`config.mk`:
```
export PLATFORM = asap7
export DESIGN_NAME = fifo_write_arbiter
export DESIGN_NICKNAME = d
export VERILOG_FILES = /design/src/rtl/fifo_write_arbiter.sv
export SDC_FILE = /design/constraint.sdc
export NUM_CORES = 1
export LEC_CHECK = 0
export ABC_AREA = 0
export BUFFER_PORTS_ARGS = -buffer_cell BUFx2_ASAP7_75t_R
export CAP_MARGIN = 10
export CORE_MARGIN = 1
export CORE_UTILIZATION = 43
export CORNER = TC
export CTS_BUF_LIST = BUFx8_ASAP7_75t_R BUFx16f_ASAP7_75t_R
export CTS_CLUSTER_SIZE = 28
export DETAILED_ROUTE_END_ITERATION = 10
export GPL_TIMING_DRIVEN = 0
export HOLD_SLACK_MARGIN = 10.0
export PLACE_DENSITY = 0.75
export SLEW_MARGIN = 30
export SYNTH_ARGS = -nofsm -noshare
export SYNTH_HDL_FRONTEND = slang
export SYNTH_SLANG_ARGS = --single-unit
export TNS_END_PERCENT = 1
```
`constraint.sdc`:
```
# times in ps, capacitances in fF
create_clock -name clk -period 430 [get_ports clk]
set_input_delay 21.5 -clock clk [delete_from_list [all_inputs] [get_ports clk]]
set_output_delay 21.5 -clock clk [all_outputs]
set_load 1 [all_outputs]
```
`src/rtl/fifo_write_arbiter.sv`:
```
// Round-robin arbiter sharing one FIFO write port among NUM_REQ producers.
// Bursts are bounded per grant, and a high/low watermark throttle pauses writes.
module fifo_write_arbiter #(
  parameter int NUM_REQ   = 4,
  parameter int DATA_W    = 8,
  parameter int CNT_W     = 4,
  parameter int HIGH_WM   = 5,
  parameter int LOW_WM    = 2,
  parameter int BURST_MAX = 4
) (
  input  logic                        clk,
  input  logic                        rst_n,
  input  logic [NUM_REQ-1:0]          req,
  input  logic [NUM_REQ*DATA_W-1:0]   req_data,
  output logic [NUM_REQ-1:0]          ack,
  output logic                        wr_en,
  output logic [DATA_W-1:0]           fifo_data,
  input  logic [CNT_W-1:0]            fifo_words,
  output logic [$clog2(NUM_REQ)-1:0]  grant_id,
  output logic                        stopped
);

  localparam int GW = $clog2(NUM_REQ);
  localparam int BW = (BURST_MAX > 1) ? $clog2(BURST_MAX) : 1;

  localparam logic [GW-1:0]    LAST_IDX   = GW'(NUM_REQ - 1);
  localparam logic [CNT_W-1:0] HIGH_LV    = CNT_W'(HIGH_WM);
  localparam logic [CNT_W-1:0] LOW_LV     = CNT_W'(LOW_WM);
  localparam logic [BW-1:0]    BURST_LAST = BW'(BURST_MAX - 1);

  typedef enum logic [2:0] {
    IDLE          = 3'd0,
    WRITING       = 3'd1,
    WAIT_TO_STOP  = 3'd2,
    STOPPED       = 3'd3,
    WAIT_TO_START = 3'd4
  } state_t;

  state_t          state;
  state_t          next_state;
  logic [GW-1:0]   last_grant;
  logic [BW-1:0]   burst_cnt;
  logic [GW-1:0]   arb_pick;
  logic            above_high;
  logic            burst_done;

  // Handshake: req[i] acts as valid and must hold with its data until ack[i];
  // ack[i] is high in exactly the cycle the word is written, sampled at the edge.
  assign above_high = (fifo_words >= HIGH_LV);

  // Search starts one past the previous grantee and wraps; first set bit wins.
  always_comb begin
    logic [GW-1:0] cand;
    logic          found;
    cand     = last_grant;
    found    = 1'b0;
    arb_pick = last_grant;
    for (int k = 0; k < NUM_REQ; k++) begin
      cand = (cand == LAST_IDX) ? '0 : cand + 1'b1;
      if (!found && req[cand]) begin
        arb_pick = cand;
        found    = 1'b1;
      end
    end
  end

  always_comb begin
    wr_en      = 1'b0;
    ack        = '0;
    burst_done = 1'b0;
    stopped    = 1'b0;
    next_state = state;
    case (state)
      IDLE: begin
        if (above_high)  next_state = WAIT_TO_STOP;
        else if (|req)   next_state = WRITING;
      end
      WRITING: begin
        wr_en         = req[grant_id] && !above_high;
        ack[grant_id] = wr_en;
        burst_done    = wr_en && (burst_cnt == BURST_LAST);
        if (above_high)           next_state = WAIT_TO_STOP;
        else if (burst_done)      next_state = IDLE;
        else if (!req[grant_id])  next_state = IDLE;
      end
      WAIT_TO_STOP: begin
        stopped    = 1'b1;
        next_state = STOPPED;
      end
      STOPPED: begin
        stopped = 1'b1;
        if (fifo_words <= LOW_LV) next_state = WAIT_TO_START;
      end
      WAIT_TO_START: begin
        stopped    = 1'b1;
        next_state = IDLE;
      end
      default: next_state = IDLE;
    endcase
  end

  assign fifo_data = req_data[grant_id*DATA_W +: DATA_W];

  always_ff @(posedge clk or negedge rst_n) begin
    if (!rst_n) begin
      state      <= IDLE;
      grant_id   <= '0;
      last_grant <= LAST_IDX;
      burst_cnt  <= '0;
    end else begin
      state <= next_state;
      if (state == IDLE && next_state == WRITING) begin
        grant_id  <= arb_pick;
        burst_cnt <= '0;
      end
      if (state == WRITING) begin
        if (wr_en) burst_cnt <= burst_cnt + 1'b1;
        // Any exit, including a throttle, forfeits the grant.
        if (next_state != WRITING) last_grant <= grant_id;
      end
    end
  end

endmodule

```
### Word level (Yosys, flattened, before mapping)

Index checks and enable logic that the tools add are counted.

| storage, ports and cells | value |
|---|---|
| register bits | 9 |
| input port bits | 42 |
| output and inout bits | 16 |
| word-level logic and storage cells | 81 |

| cells by class | value |
|---|---|
| add/subtract/negate cells | 5 |
| order comparisons | 8 |
| equal/unequal tests | 11 |
| shift operators | 1 |
| muxes and demuxes | 36 |
| bitwise logic cells | 1 |
| reduce and logical (&&, ||, !) cells | 15 |

Operators by type and width:

| kind | count |
|---|---|
| 32-bit by 6-bit indexed part select with 8-bit output | 1 |
| 2-bit two-way mux | 11 |
| 3-bit two-way mux | 6 |
| 2-bit by 3-bit less-than comparator with 1-bit output, second input constant | 5 |
| 3-bit case mux with 4 select lines | 1 |
| 1-bit two-way mux | 11 |
| 2-bit by 1-bit adder with 2-bit output, second input constant | 5 |
| 1-bit binary-select mux with 2-bit select | 5 |
| 2-bit equality test, second input constant | 5 |
| 1-bit logical AND | 7 |
| 3-bit by 1-bit equality test with 1-bit output, second input constant | 2 |
| 3-bit by 2-bit equality test with 1-bit output, second input constant | 2 |
| 4-bit AND | 1 |
| 4-bit by 3-bit greater-or-equal comparator with 1-bit output, second input constant | 1 |
| 4-bit by 2-bit less-or-equal comparator with 1-bit output, second input constant | 1 |
| 1-bit logical NOT | 4 |
| 4-bit two-way mux | 1 |
| 4-bit OR reduction | 1 |
| 3-bit equality test, second input constant | 1 |
| 3-bit logical NOT | 1 |
| 3-bit by 1-bit != test with 1-bit output, second input constant | 1 |
| 3-bit OR reduction | 1 |
| 1-bit demux with 2-bit select | 1 |
| 2-bit by 1-bit greater-or-equal comparator with 1-bit output, second input constant | 1 |
| 2-bit AND reduction | 1 |

### Depth between registers and ports, before layout

Gate-level depths: netlist of run 1.

| depth | value |
|---|---|
| depth after elaboration | 14 |
| mapped depth | 5 |
| gate-level depth less buffers | 5 |

### Worst setup path after synthesis of run 1

OpenSTA, ideal clock, no wires.

| timing | value |
|---|---|
| path type | register to register |
| start | reg state[2] |
| end | reg burst_cnt[1] |
| setup time | 20.4 ps |
| arrival | 229.4 ps |
| required time | 409.6 ps |
| setup slack | 180.2 ps |
| cell stages (with the launch flop) | 6 |
| path buffers | 0 |
| period minus slack after synthesis | 249.8 ps |
| cell sequence | DFFASRHQNx1 -> INVx1 -> OR5x1 -> OR4x1 -> XNOR2x1 -> NOR2x2 |

| between the ends | value |
|---|---|
| cells in the longest elaborated chain, start to end | 9 |
| elaborated cells between the ends (all ways) | 17 |
| those cells by class | eq/ne (4); mux (11); reduce/logical (2) |

Ends and longest elaborated chain:

| what | RTL line | source |
|---|---|---|
| from (decl) | 39 | `state_t state;` |
| from (signal assigned) | 111 | `state <= next_state;` |
| 3-bit two-way mux | 84 | `else if (!req[grant_id]) next_state = IDLE;` |
| 3-bit two-way mux | 83 | `else if (burst_done) next_state = IDLE;` |
| 3-bit two-way mux | 82 | `if (above_high) next_state = WAIT_TO_STOP;` |
| 3-bit case mux with 4 select lines | 73 | `case (state)` |
| 3-bit by 1-bit equality test with 1-bit output | 112 | `if (state == IDLE && next_state == WRITING) begin` |
| 1-bit logical AND | 112 |  |
| 2-bit two-way mux | 112 |  |
| 2-bit two-way mux | 117 | `if (wr_en) burst_cnt <= burst_cnt + 1'b1;` |
| 2-bit two-way mux * | 116 | `if (state == WRITING) begin` |
| to (signal assigned) | 117 |  |
| to (decl) | 42 | `logic [BW-1:0] burst_cnt;` |

Every way passes the cells marked *; elsewhere a longest branch is shown, timed or not.
A chain may end at the register's enable or synchronous reset.

### Final worst setup path of run 1

| timing | value |
|---|---|
| start | reg grant_id[1] |
| end | out fifo_data[2] |

| between the ends | value |
|---|---|
| cells in the longest elaborated chain, start to end | 1 |

Ends and longest elaborated chain:

| what | RTL line | source |
|---|---|---|
| from (decl) | 19 | `output logic [$clog2(NUM_REQ)-1:0] grant_id,` |
| from (signal assigned) | 113 | `grant_id <= arb_pick;` |
| 32-bit by 6-bit indexed part select with 8-bit output | 102 | `assign fifo_data = req_data[grant_id*DATA_W +: DATA_W];` |
| to (decl) | 17 | `output logic [DATA_W-1:0] fifo_data,` |

Every way passes these cells.

==> flow_summary.html, run 1 <==
<table>
<tr><th>Metric</th><th>Value</th></tr>
<tr><th colspan="2">Power</th></tr>
<tr><td>Share of power burned in registers</td><td>20.7%</td></tr>
<tr><td>Largest voltage drop on the vdd net</td><td>between 6000 and 7000 µV</td></tr>
<tr><td>Int Power</td><td>0.000164 W</td></tr>
<tr><td>Total net switching power</td><td>0.000105 W</td></tr>
<tr><td>Switching Share</td><td>between 30% and 40%</td></tr>
<tr><td>Proportion of power drawn by combinational gates</td><td>66.7%</td></tr>
<tr><td>Share of total power in the clock network</td><td>12.5%</td></tr>
<tr><td>Total power per unit cell area</td><td>12700 nW/µm²</td></tr>
<tr><td>Leakage power of the design</td><td>16.6 nW</td></tr>
<tr><th colspan="2">Logic synthesis</th></tr>
<tr><td>Most used flip-flop cell after synthesis</td><td>DFFASRHQNx1</td></tr>
<tr><td>Share of the synthesized area in the top cell type</td><td>23.0%</td></tr>
<tr><td>Top cell type by total area after synthesis</td><td>DFFASRHQNx1</td></tr>
<tr><td>Register bit count reported by yosys</td><td>9</td></tr>
<tr><td>Sequential element share of the synthesized area</td><td>23.0%</td></tr>
<tr><td>Yosys cell types</td><td>26</td></tr>
<tr><td>Async SR Flop Fraction</td><td>100%</td></tr>
<tr><td>Syn avg cell area</td><td>between 0.1 and 0.15 µm²</td></tr>
<tr><td>Synthesized cell area</td><td>approximately 15 µm²</td></tr>
<tr><td>Gate count after technology mapping</td><td>about 130</td></tr>
<tr><td>Ys Warns</td><td>1</td></tr>
<tr><td>Leading cell types by total area after synthesis</td><td>DFFASRHQNx1 (23%), AND2x2 (12%), AO21x1 (12%), OA21x2 (7.6%), OR2x2 (5.3%)</td></tr>
<tr><th colspan="2">Drt</th></tr>
<tr><td>Post-route DRC violation count</td><td>0</td></tr>
<tr><td>Length of the first detailed-routing pass in iterations</td><td>2</td></tr>
<tr><td>DR iter-0 viols</td><td>24</td></tr>
<tr><td>Wire per inst</td><td>between 1.5 and 2 µm</td></tr>
<tr><td>Number of nets with antenna violations after routing</td><td>0</td></tr>
<tr><td>Via density per instance</td><td>~6.0</td></tr>
<tr><td>Total via count in the routed design</td><td>1462</td></tr>
<tr><td>Total wirelength of the detailed-routed design</td><td>390 µm</td></tr>
<tr><th colspan="2">Outcome</th></tr>
<tr><td>Result of the run</td><td>complete, no violations</td></tr>
<tr><th colspan="2">Worst hold path</th></tr>
<tr><td>Class of the most critical hold timing path</td><td>input port to asynchronous set/reset pin</td></tr>
<tr><th colspan="2">Critical path</th></tr>
<tr><td>Startpoint of the lowest-slack register-to-register path</td><td>state[1]$_DFF_PN0_</td></tr>
<tr><td>Crit path cell chain</td><td>BUFx2, BUFx2, AND2x2, AO21x1, OA21x2, BUFx2</td></tr>
<tr><td>Top fanout value on the critical path</td><td>10</td></tr>
<tr><td>Worst r2r dst</td><td>burst_cnt[1]$_DFF_PN0_</td></tr>
<tr><td>Most common cell on crit path</td><td>BUFx2</td></tr>
<tr><td>Required time at the endpoint of the critical path</td><td>~410 ps</td></tr>
<tr><td>R2r setup slk</td><td>166 ps</td></tr>
<tr><td>Startpoint type of the worst setup path</td><td>register</td></tr>
<tr><td>Worst R2R Path Depth</td><td>5</td></tr>
<tr><td>Slowest cell on the critical path</td><td>DFFASRHQNx1</td></tr>
<tr><td>CP endpoint kind</td><td>output pin</td></tr>
<tr><td>Type of the worst setup path</td><td>register to output pin</td></tr>
<tr><td>Delay of the slowest cell on the worst path</td><td>76 ps</td></tr>
<tr><td>Worst Path Arrival</td><td>290 ps</td></tr>
<tr><td>Worst setup path endpoint</td><td>fifo_data[2]</td></tr>
<tr><td>Origin of the worst setup path</td><td>grant_id[1]$_DFFE_PN0P_</td></tr>
<tr><th colspan="2">Floorplan</th></tr>
<tr><td>Number of placement rows</td><td>21</td></tr>
<tr><td>Placeable core area</td><td>between 30 and 40 µm²</td></tr>
<tr><td>I/O pin count</td><td>58</td></tr>
<tr><td>Starting Density</td><td>44.8%</td></tr>
<tr><td>Die Height</td><td>7.87 µm</td></tr>
<tr><td>Area of the die</td><td>61.9 µm²</td></tr>
<tr><td>Floorplan die width</td><td>7.87 µm</td></tr>
<tr><th colspan="2">Timing</th></tr>
<tr><td>Fmax achieved</td><td>3210 MHz</td></tr>
<tr><td>Worst-case clock skew</td><td>around 1.0 ps</td></tr>
<tr><td>Final Setup Violations</td><td>0</td></tr>
<tr><td>Final period demand of the worst path</td><td>312 ps</td></tr>
<tr><td>Transition at the pin with the smallest max-transition slack</td><td>between 60 and 70 ps</td></tr>
<tr><td>RSZ-0062 raised after global routing</td><td>no</td></tr>
<tr><td>Pins over their slew limit</td><td>0</td></tr>
<tr><td>Min setup slack post-route</td><td>118 ps</td></tr>
<tr><td>Setup total negative slack</td><td>0 ps</td></tr>
<tr><td>Share of the clock period used by the worst path after layout</td><td>72.5%</td></tr>
<tr><td>Number of hold violations in the final report</td><td>0</td></tr>
<tr><td>Worst rel slew slack</td><td>80.2%</td></tr>
<tr><th colspan="2">Final layout</th></tr>
<tr><td>Share of cells above drive strength 1</td><td>57.1%</td></tr>
<tr><td>Inserted Diodes</td><td>0</td></tr>
<tr><td>Most common cell after layout, fill and taps aside</td><td>BUFx2</td></tr>
<tr><td>Number of nets in the finished design</td><td>about 250</td></tr>
<tr><td>Layout overhead on the synthesized area</td><td>43.5%</td></tr>
<tr><td>Fill cell count</td><td>201</td></tr>
<tr><td>Commonest cells after routing, fill and taps aside</td><td>BUFx2 (65), AO21x1 (20), AND2x2 (20)</td></tr>
<tr><th colspan="2">CTS</th></tr>
<tr><td>Clock tree from TritonCTS</td><td>done</td></tr>
<tr><td>H-tree Lvls</td><td>1</td></tr>
<tr><td>Root Buffer</td><td>BUFx8</td></tr>
<tr><td>Max clock buf depth</td><td>2</td></tr>
<tr><td>Count of clock tree sinks</td><td>9</td></tr>
<tr><td>Clock transition at the register clock pins on the worst setup and hold paths after CTS</td><td>approximately 11 ps</td></tr>
<tr><td>Clk Latency, worst-skew pair</td><td>about 42 ps</td></tr>
<tr><td>Number of buffers created by CTS</td><td>3</td></tr>
<tr><th colspan="2">Global routing</th></tr>
<tr><td>Wire length of the first global-routing pass</td><td>~640 µm</td></tr>
<tr><td>Largest net degree at the start of global routing</td><td>11</td></tr>
<tr><td>Number of global-route vias before repair</td><td>around 1400</td></tr>
<tr><td>GRT Util Overall</td><td>8.18%</td></tr>
<tr><td>Global route total overflow</td><td>0</td></tr>
<tr><th colspan="2">Placement</th></tr>
<tr><td>Buffers on Ports</td><td>57</td></tr>
<tr><td>Setup Slack @ Placement</td><td>164 ps</td></tr>
<tr><td>Placer Congestion</td><td>approximately 0.50</td></tr>
<tr><td>Detailed placer's ending HPWL</td><td>approximately 320 µm</td></tr>
<tr><th colspan="2">Job</th></tr>
<tr><td>Max-cap viol count</td><td>0</td></tr>
</table>
-- how the worst min path moves through the flow --
| stage | start | to | slack, ps | cells past startpoint |
|---|---|---|---|---|
| floorplan | rst_n | last_grant[0]$_DFFE_PN1P_ | -5 | 0 |
| global placement | rst_n | burst_cnt[0]$_DFF_PN0_ | 24 | 1 |
| detailed placement | rst_n | burst_cnt[1]$_DFF_PN0_ | 24 | 1 |
| CTS | rst_n | grant_id[0]$_DFFE_PN0P_ | 12 | 3 |
| global route | rst_n | grant_id[0]$_DFFE_PN0P_ | 13 | 3 |
| finish | rst_n | grant_id[0]$_DFFE_PN0P_ | 12 | 3 |
-- layout make-up --
class                      count  area [µm²]  area share, %
sequential                     9        3.41           16.0
tap                           42        1.22           5.76
buffer                         6       0.437           2.06
multi-input combinational    107        10.5           49.5
clock buffer                   3       0.525           2.47
clock inverter                 1      0.0437          0.206
tie                            9       0.394           1.85
timing repair buffer          59        4.30           20.2
inverter                       9       0.408           1.92
-- critical path: cells and delay by family (launching register included) --
kind / cells / cell delay, ps
flip-flops: 1 / 76
buffers and inverters: 3 / 98
AO/OA/AOI/OAI: 2 / 45
AND/OR/NAND/NOR: 1 / 27
-- stage by stage --
stage	hold slack [ps]	area [µm²]	cells	util [%]	power, W
global route	13.1	21.3	245	64.3	0.000280
floorplan	-5.17	15.2	140	-	0.000192
global placement	23.6	20.5	239	62.1	0.000233
detailed placement	24.2	20.5	239	62.1	0.000236
finish	11.9	21.3	245	64.3	0.000269
CTS	11.9	21.3	245	64.3	0.000270
-- synth_stat cells, types with 2 or more instances --
library cell / number
INVx1: 8
AOI22x1: 2
BUFx2: 6
OR4x1: 3
OR2x2: 9
OR3x1: 7
NOR3x1: 2
OA21x2: 11
AND3x1: 7
DFFASRHQNx1: 9
AO32x1: 3
OA211x2: 4
AO21x1: 20
NAND2x1: 6
AND2x2: 20
NOR2x1: 5
-- power groups by stage --
stage | Sequential [W] | Clock (W) | Combinational (W)
after floorplan | 0.0000538 | 0 | 0.000139
after global placement | 0.0000556 | 0 | 0.000177
after detailed placement | 0.0000562 | 0 | 0.000180
after CTS | 0.0000558 | 0.0000341 | 0.000180
after global routing | 0.0000569 | 0.0000352 | 0.000188
final | 0.0000558 | 0.0000337 | 0.000180
-- flip-flops by register name, summed over array words and instances (netlist names) --
name / flops
burst_cnt: 2
grant_id: 2
last_grant: 2
state: 3
-- per-layer routing --
layer | vias up | global-route usage (%) | routed length [µm]
M2 | 748 | 16.8 | 139
M3 | 89 | 16.0 | 177
M5 | 0 | 4.54 | 27
M4 | 32 | 3.13 | 45
M1 | 593 | - | -
M6 | 0 | 0 | 0
M7 | - | 0 | 0
-- kinds of logic after synthesis --
group           Yosys count  synth area share (%)
buf+inv                  15                  5.71
flops                     9                  23.0
simple gates             63                  40.6
xor+xnor                  1                  1.18
other cells               1                 0.295
compound gates           43                  29.2
-- repair_timing --
item                                   4_1_cts  5_1_grt
gates resized for setup                      0        0
setup buffers                                0        0
endpoints found under the hold margin        9        0
hold buffers                                 2        0
(Power assumes the default switching activity.)
==> inputs of run 2 (changes only) <==
==> constraint.sdc (replaced) <==
# times in ps, capacitances in fF
create_clock -name clk -period 320 [get_ports clk]
set_input_delay 16 -clock clk [delete_from_list [all_inputs] [get_ports clk]]
set_output_delay 16 -clock clk [all_outputs]
set_load 1 [all_outputs]
==> flow_summary.html, run 2 (same netlist as run 1, synthesis figures left out) <==
<table>
<tr><th>Metric</th><th>Value</th></tr>
<tr><th colspan="2">Floorplan</th></tr>
<tr><td>Floorplan die width</td><td>7.87 µm</td></tr>
<tr><td>Starting Density</td><td>44.8%</td></tr>
<tr><td>Number of placement rows</td><td>21</td></tr>
<tr><td>Die Height</td><td>around 7.9 µm</td></tr>
<tr><td>Area of the die</td><td>61.9 µm²</td></tr>
<tr><td>I/O pin count</td><td>58</td></tr>
<tr><td>Placeable core area</td><td>33.1 µm²</td></tr>
<tr><th colspan="2">Critical path</th></tr>
<tr><td>Worst setup path endpoint</td><td>fifo_data[0]</td></tr>
<tr><td>R2r setup slk</td><td>55 ps</td></tr>
<tr><td>Worst r2r dst</td><td>burst_cnt[1]$_DFF_PN0_</td></tr>
<tr><td>CP endpoint kind</td><td>output pin</td></tr>
<tr><td>Top fanout value on the critical path</td><td>10</td></tr>
<tr><td>Startpoint type of the worst setup path</td><td>register</td></tr>
<tr><td>Required time at the endpoint of the critical path</td><td>about 300 ps</td></tr>
<tr><td>Startpoint of the lowest-slack register-to-register path</td><td>state[1]$_DFF_PN0_</td></tr>
<tr><td>Worst Path Arrival</td><td>290 ps</td></tr>
<tr><td>Type of the worst setup path</td><td>register to output pin</td></tr>
<tr><td>Worst R2R Path Depth</td><td>5</td></tr>
<tr><td>Origin of the worst setup path</td><td>grant_id[1]$_DFFE_PN0P_</td></tr>
<tr><th colspan="2">Power</th></tr>
<tr><td>Largest voltage drop on the vdd net</td><td>8970 µV</td></tr>
<tr><td>Int Power</td><td>0.000221 W</td></tr>
<tr><td>Switching Share</td><td>38.9%</td></tr>
<tr><td>Leakage power of the design</td><td>16.7 nW</td></tr>
<tr><td>Share of total power in the clock network</td><td>12.5%</td></tr>
<tr><td>Proportion of power drawn by combinational gates</td><td>66.8%</td></tr>
<tr><td>Total net switching power</td><td>roughly 0.00014 W</td></tr>
<tr><td>Share of power burned in registers</td><td>20.7%</td></tr>
<tr><td>Total power per unit cell area</td><td>16900 nW/µm²</td></tr>
<tr><th colspan="2">Global routing</th></tr>
<tr><td>Global route total overflow</td><td>0</td></tr>
<tr><td>Wire length of the first global-routing pass</td><td>~640 µm</td></tr>
<tr><td>GRT Util Overall</td><td>8.15%</td></tr>
<tr><td>Largest net degree at the start of global routing</td><td>11</td></tr>
<tr><td>Number of global-route vias before repair</td><td>~1500</td></tr>
<tr><th colspan="2">Timing</th></tr>
<tr><td>Worst-case clock skew</td><td>0.971 ps</td></tr>
<tr><td>Worst rel slew slack</td><td>80.4%</td></tr>
<tr><td>Final period demand of the worst path</td><td>306 ps</td></tr>
<tr><td>Transition at the pin with the smallest max-transition slack</td><td>62.7 ps</td></tr>
<tr><td>Final Setup Violations</td><td>0</td></tr>
<tr><td>Number of hold violations in the final report</td><td>0</td></tr>
<tr><td>Share of the clock period used by the worst path after layout</td><td>95.6%</td></tr>
<tr><td>Fmax achieved</td><td>~3300 MHz</td></tr>
<tr><td>Setup total negative slack</td><td>0 ps</td></tr>
<tr><td>RSZ-0062 raised after global routing</td><td>no</td></tr>
<tr><td>Pins over their slew limit</td><td>0</td></tr>
<tr><th colspan="2">Final layout</th></tr>
<tr><td>Number of flip-flops under the largest register name</td><td>3</td></tr>
<tr><td>Number of nets in the finished design</td><td>247</td></tr>
<tr><td>Layout overhead on the synthesized area</td><td>44.0%</td></tr>
<tr><td>Register with the most flip-flops</td><td>state</td></tr>
<tr><td>Non-Filler Cell Area, Final</td><td>between 20 and 25 µm²</td></tr>
<tr><td>Commonest cells after routing, fill and taps aside</td><td>BUFx2 (66), AO21x1 (20), AND2x2 (20)</td></tr>
<tr><td>Fraction of the core area covered by cells at the end of the flow</td><td>between 60% and 70%</td></tr>
<tr><td>Inserted Diodes</td><td>0</td></tr>
<tr><td>Share of cells above drive strength 1</td><td>57.4%</td></tr>
<tr><td>Most common cell after layout, fill and taps aside</td><td>BUFx2</td></tr>
<tr><td>Filler-free cell count of the finished design</td><td>246</td></tr>
<tr><th colspan="2">CTS</th></tr>
<tr><td>CTS Hold Buffers Added</td><td>3</td></tr>
<tr><td>Clock transition at the register clock pins on the worst setup and hold paths after CTS</td><td>11 ps</td></tr>
<tr><td>Clk Latency, worst-skew pair</td><td>42 ps</td></tr>
<tr><td>Number of instances resized during post-cts repair</td><td>0</td></tr>
<tr><td>Number of buffers created by CTS</td><td>3</td></tr>
<tr><td>Clock tree from TritonCTS</td><td>done</td></tr>
<tr><td>Post-CTS setup repair buffer count</td><td>0</td></tr>
<tr><td>Max clock buf depth</td><td>2</td></tr>
<tr><td>Root Buffer</td><td>BUFx8</td></tr>
<tr><td>Count of clock tree sinks</td><td>9</td></tr>
<tr><td>H-tree Lvls</td><td>1</td></tr>
<tr><th colspan="2">Drt</th></tr>
<tr><td>Total wirelength of the detailed-routed design</td><td>388 µm</td></tr>
<tr><td>Number of nets with antenna violations after routing</td><td>0</td></tr>
<tr><td>Total via count in the routed design</td><td>1480</td></tr>
<tr><td>Via density per instance</td><td>~6.0</td></tr>
<tr><td>DR iter-0 viols</td><td>28</td></tr>
<tr><td>Post-route DRC violation count</td><td>0</td></tr>
<tr><td>Length of the first detailed-routing pass in iterations</td><td>4</td></tr>
<tr><td>Wire per inst</td><td>1.58 µm</td></tr>
<tr><th colspan="2">Placement</th></tr>
<tr><td>Buffers on Ports</td><td>57</td></tr>
<tr><td>Cell count after placement</td><td>approximately 240</td></tr>
<tr><td>Cell Area, Placed</td><td>20.5 µm²</td></tr>
<tr><td>Detailed placer's ending HPWL</td><td>321 µm</td></tr>
<tr><td>Placer Congestion</td><td>around 0.5</td></tr>
<tr><th colspan="2">Worst hold path</th></tr>
<tr><td>Class of the most critical hold timing path</td><td>input port to register</td></tr>
<tr><th colspan="2">Job</th></tr>
<tr><td>Max-cap viol count</td><td>0</td></tr>
<tr><th colspan="2">Outcome</th></tr>
<tr><td>Result of the run</td><td>complete, no violations</td></tr>
</table>
[run 2: changes by cell type in the layout (fill, tap and decap cells not counted)]
cell   change
BUFx2      +1
[run 2: through the flow]
step           setup WS [ps]  hold WS, ps  total power, W
2_1_floorplan           70.2        -10.7        0.000259
3_3_place_gp            60.5         18.1        0.000313
3_5_place_dp            55.4         18.7        0.000317
4_1_cts                 13.3         16.6        0.000363
5_1_grt                 4.31         17.2        0.000377
6_report                14.0         16.3        0.000361
[run 2: metal layers]
layer  global-route usage, %  wire (µm)  up-vias
M7                         0          0        -
M6                         0          0        0
M5                      4.39         25        0
M4                      3.13         51       29
M3                      15.9        177      103
M2                      16.8        134      753
M1                         -          -      595
[run 2: power groups by stage]
stage               clock [W]  combinational (W)  sequential (W)
finish              0.0000453           0.000241       0.0000748
global route        0.0000472           0.000253       0.0000763
CTS                 0.0000459           0.000242       0.0000749
detailed placement          0           0.000241       0.0000755
global placement            0           0.000238       0.0000748
floorplan                   0           0.000186       0.0000724
[run 2: worst min path at each step]
stage	startpoint	end	slack (ps)	depth (start not counted)
5_1_grt	fifo_words[1]	state[2]$_DFF_PN0_	17	3
2_1_floorplan	rst_n	last_grant[0]$_DFFE_PN1P_	-11	0
6_report	fifo_words[0]	state[2]$_DFF_PN0_	16	3
4_1_cts	fifo_words[0]	state[2]$_DFF_PN0_	17	3
3_5_place_dp	rst_n	burst_cnt[1]$_DFF_PN0_	19	1
3_3_place_gp	rst_n	burst_cnt[0]$_DFF_PN0_	18	1
[run 2: layout make-up]
type,instances,area (µm²)
clock buffer,3,0.525
clock inverter,1,0.0437
tie,9,0.394
timing repair buffer,60,4.37
buffer,6,0.437
fill,201,11.7
multi-input combinational,107,10.5
sequential,9,3.41
tap,42,1.22
inverter,9,0.408
[run 2: worst max-delay path, stage by stage (launching register included)]
cell,delay [ps]
DFFASRHQNx1,77
BUFx2,42
BUFx2,37
AND2x2,27
AO21x1,22
OA21x2,23
BUFx2,19
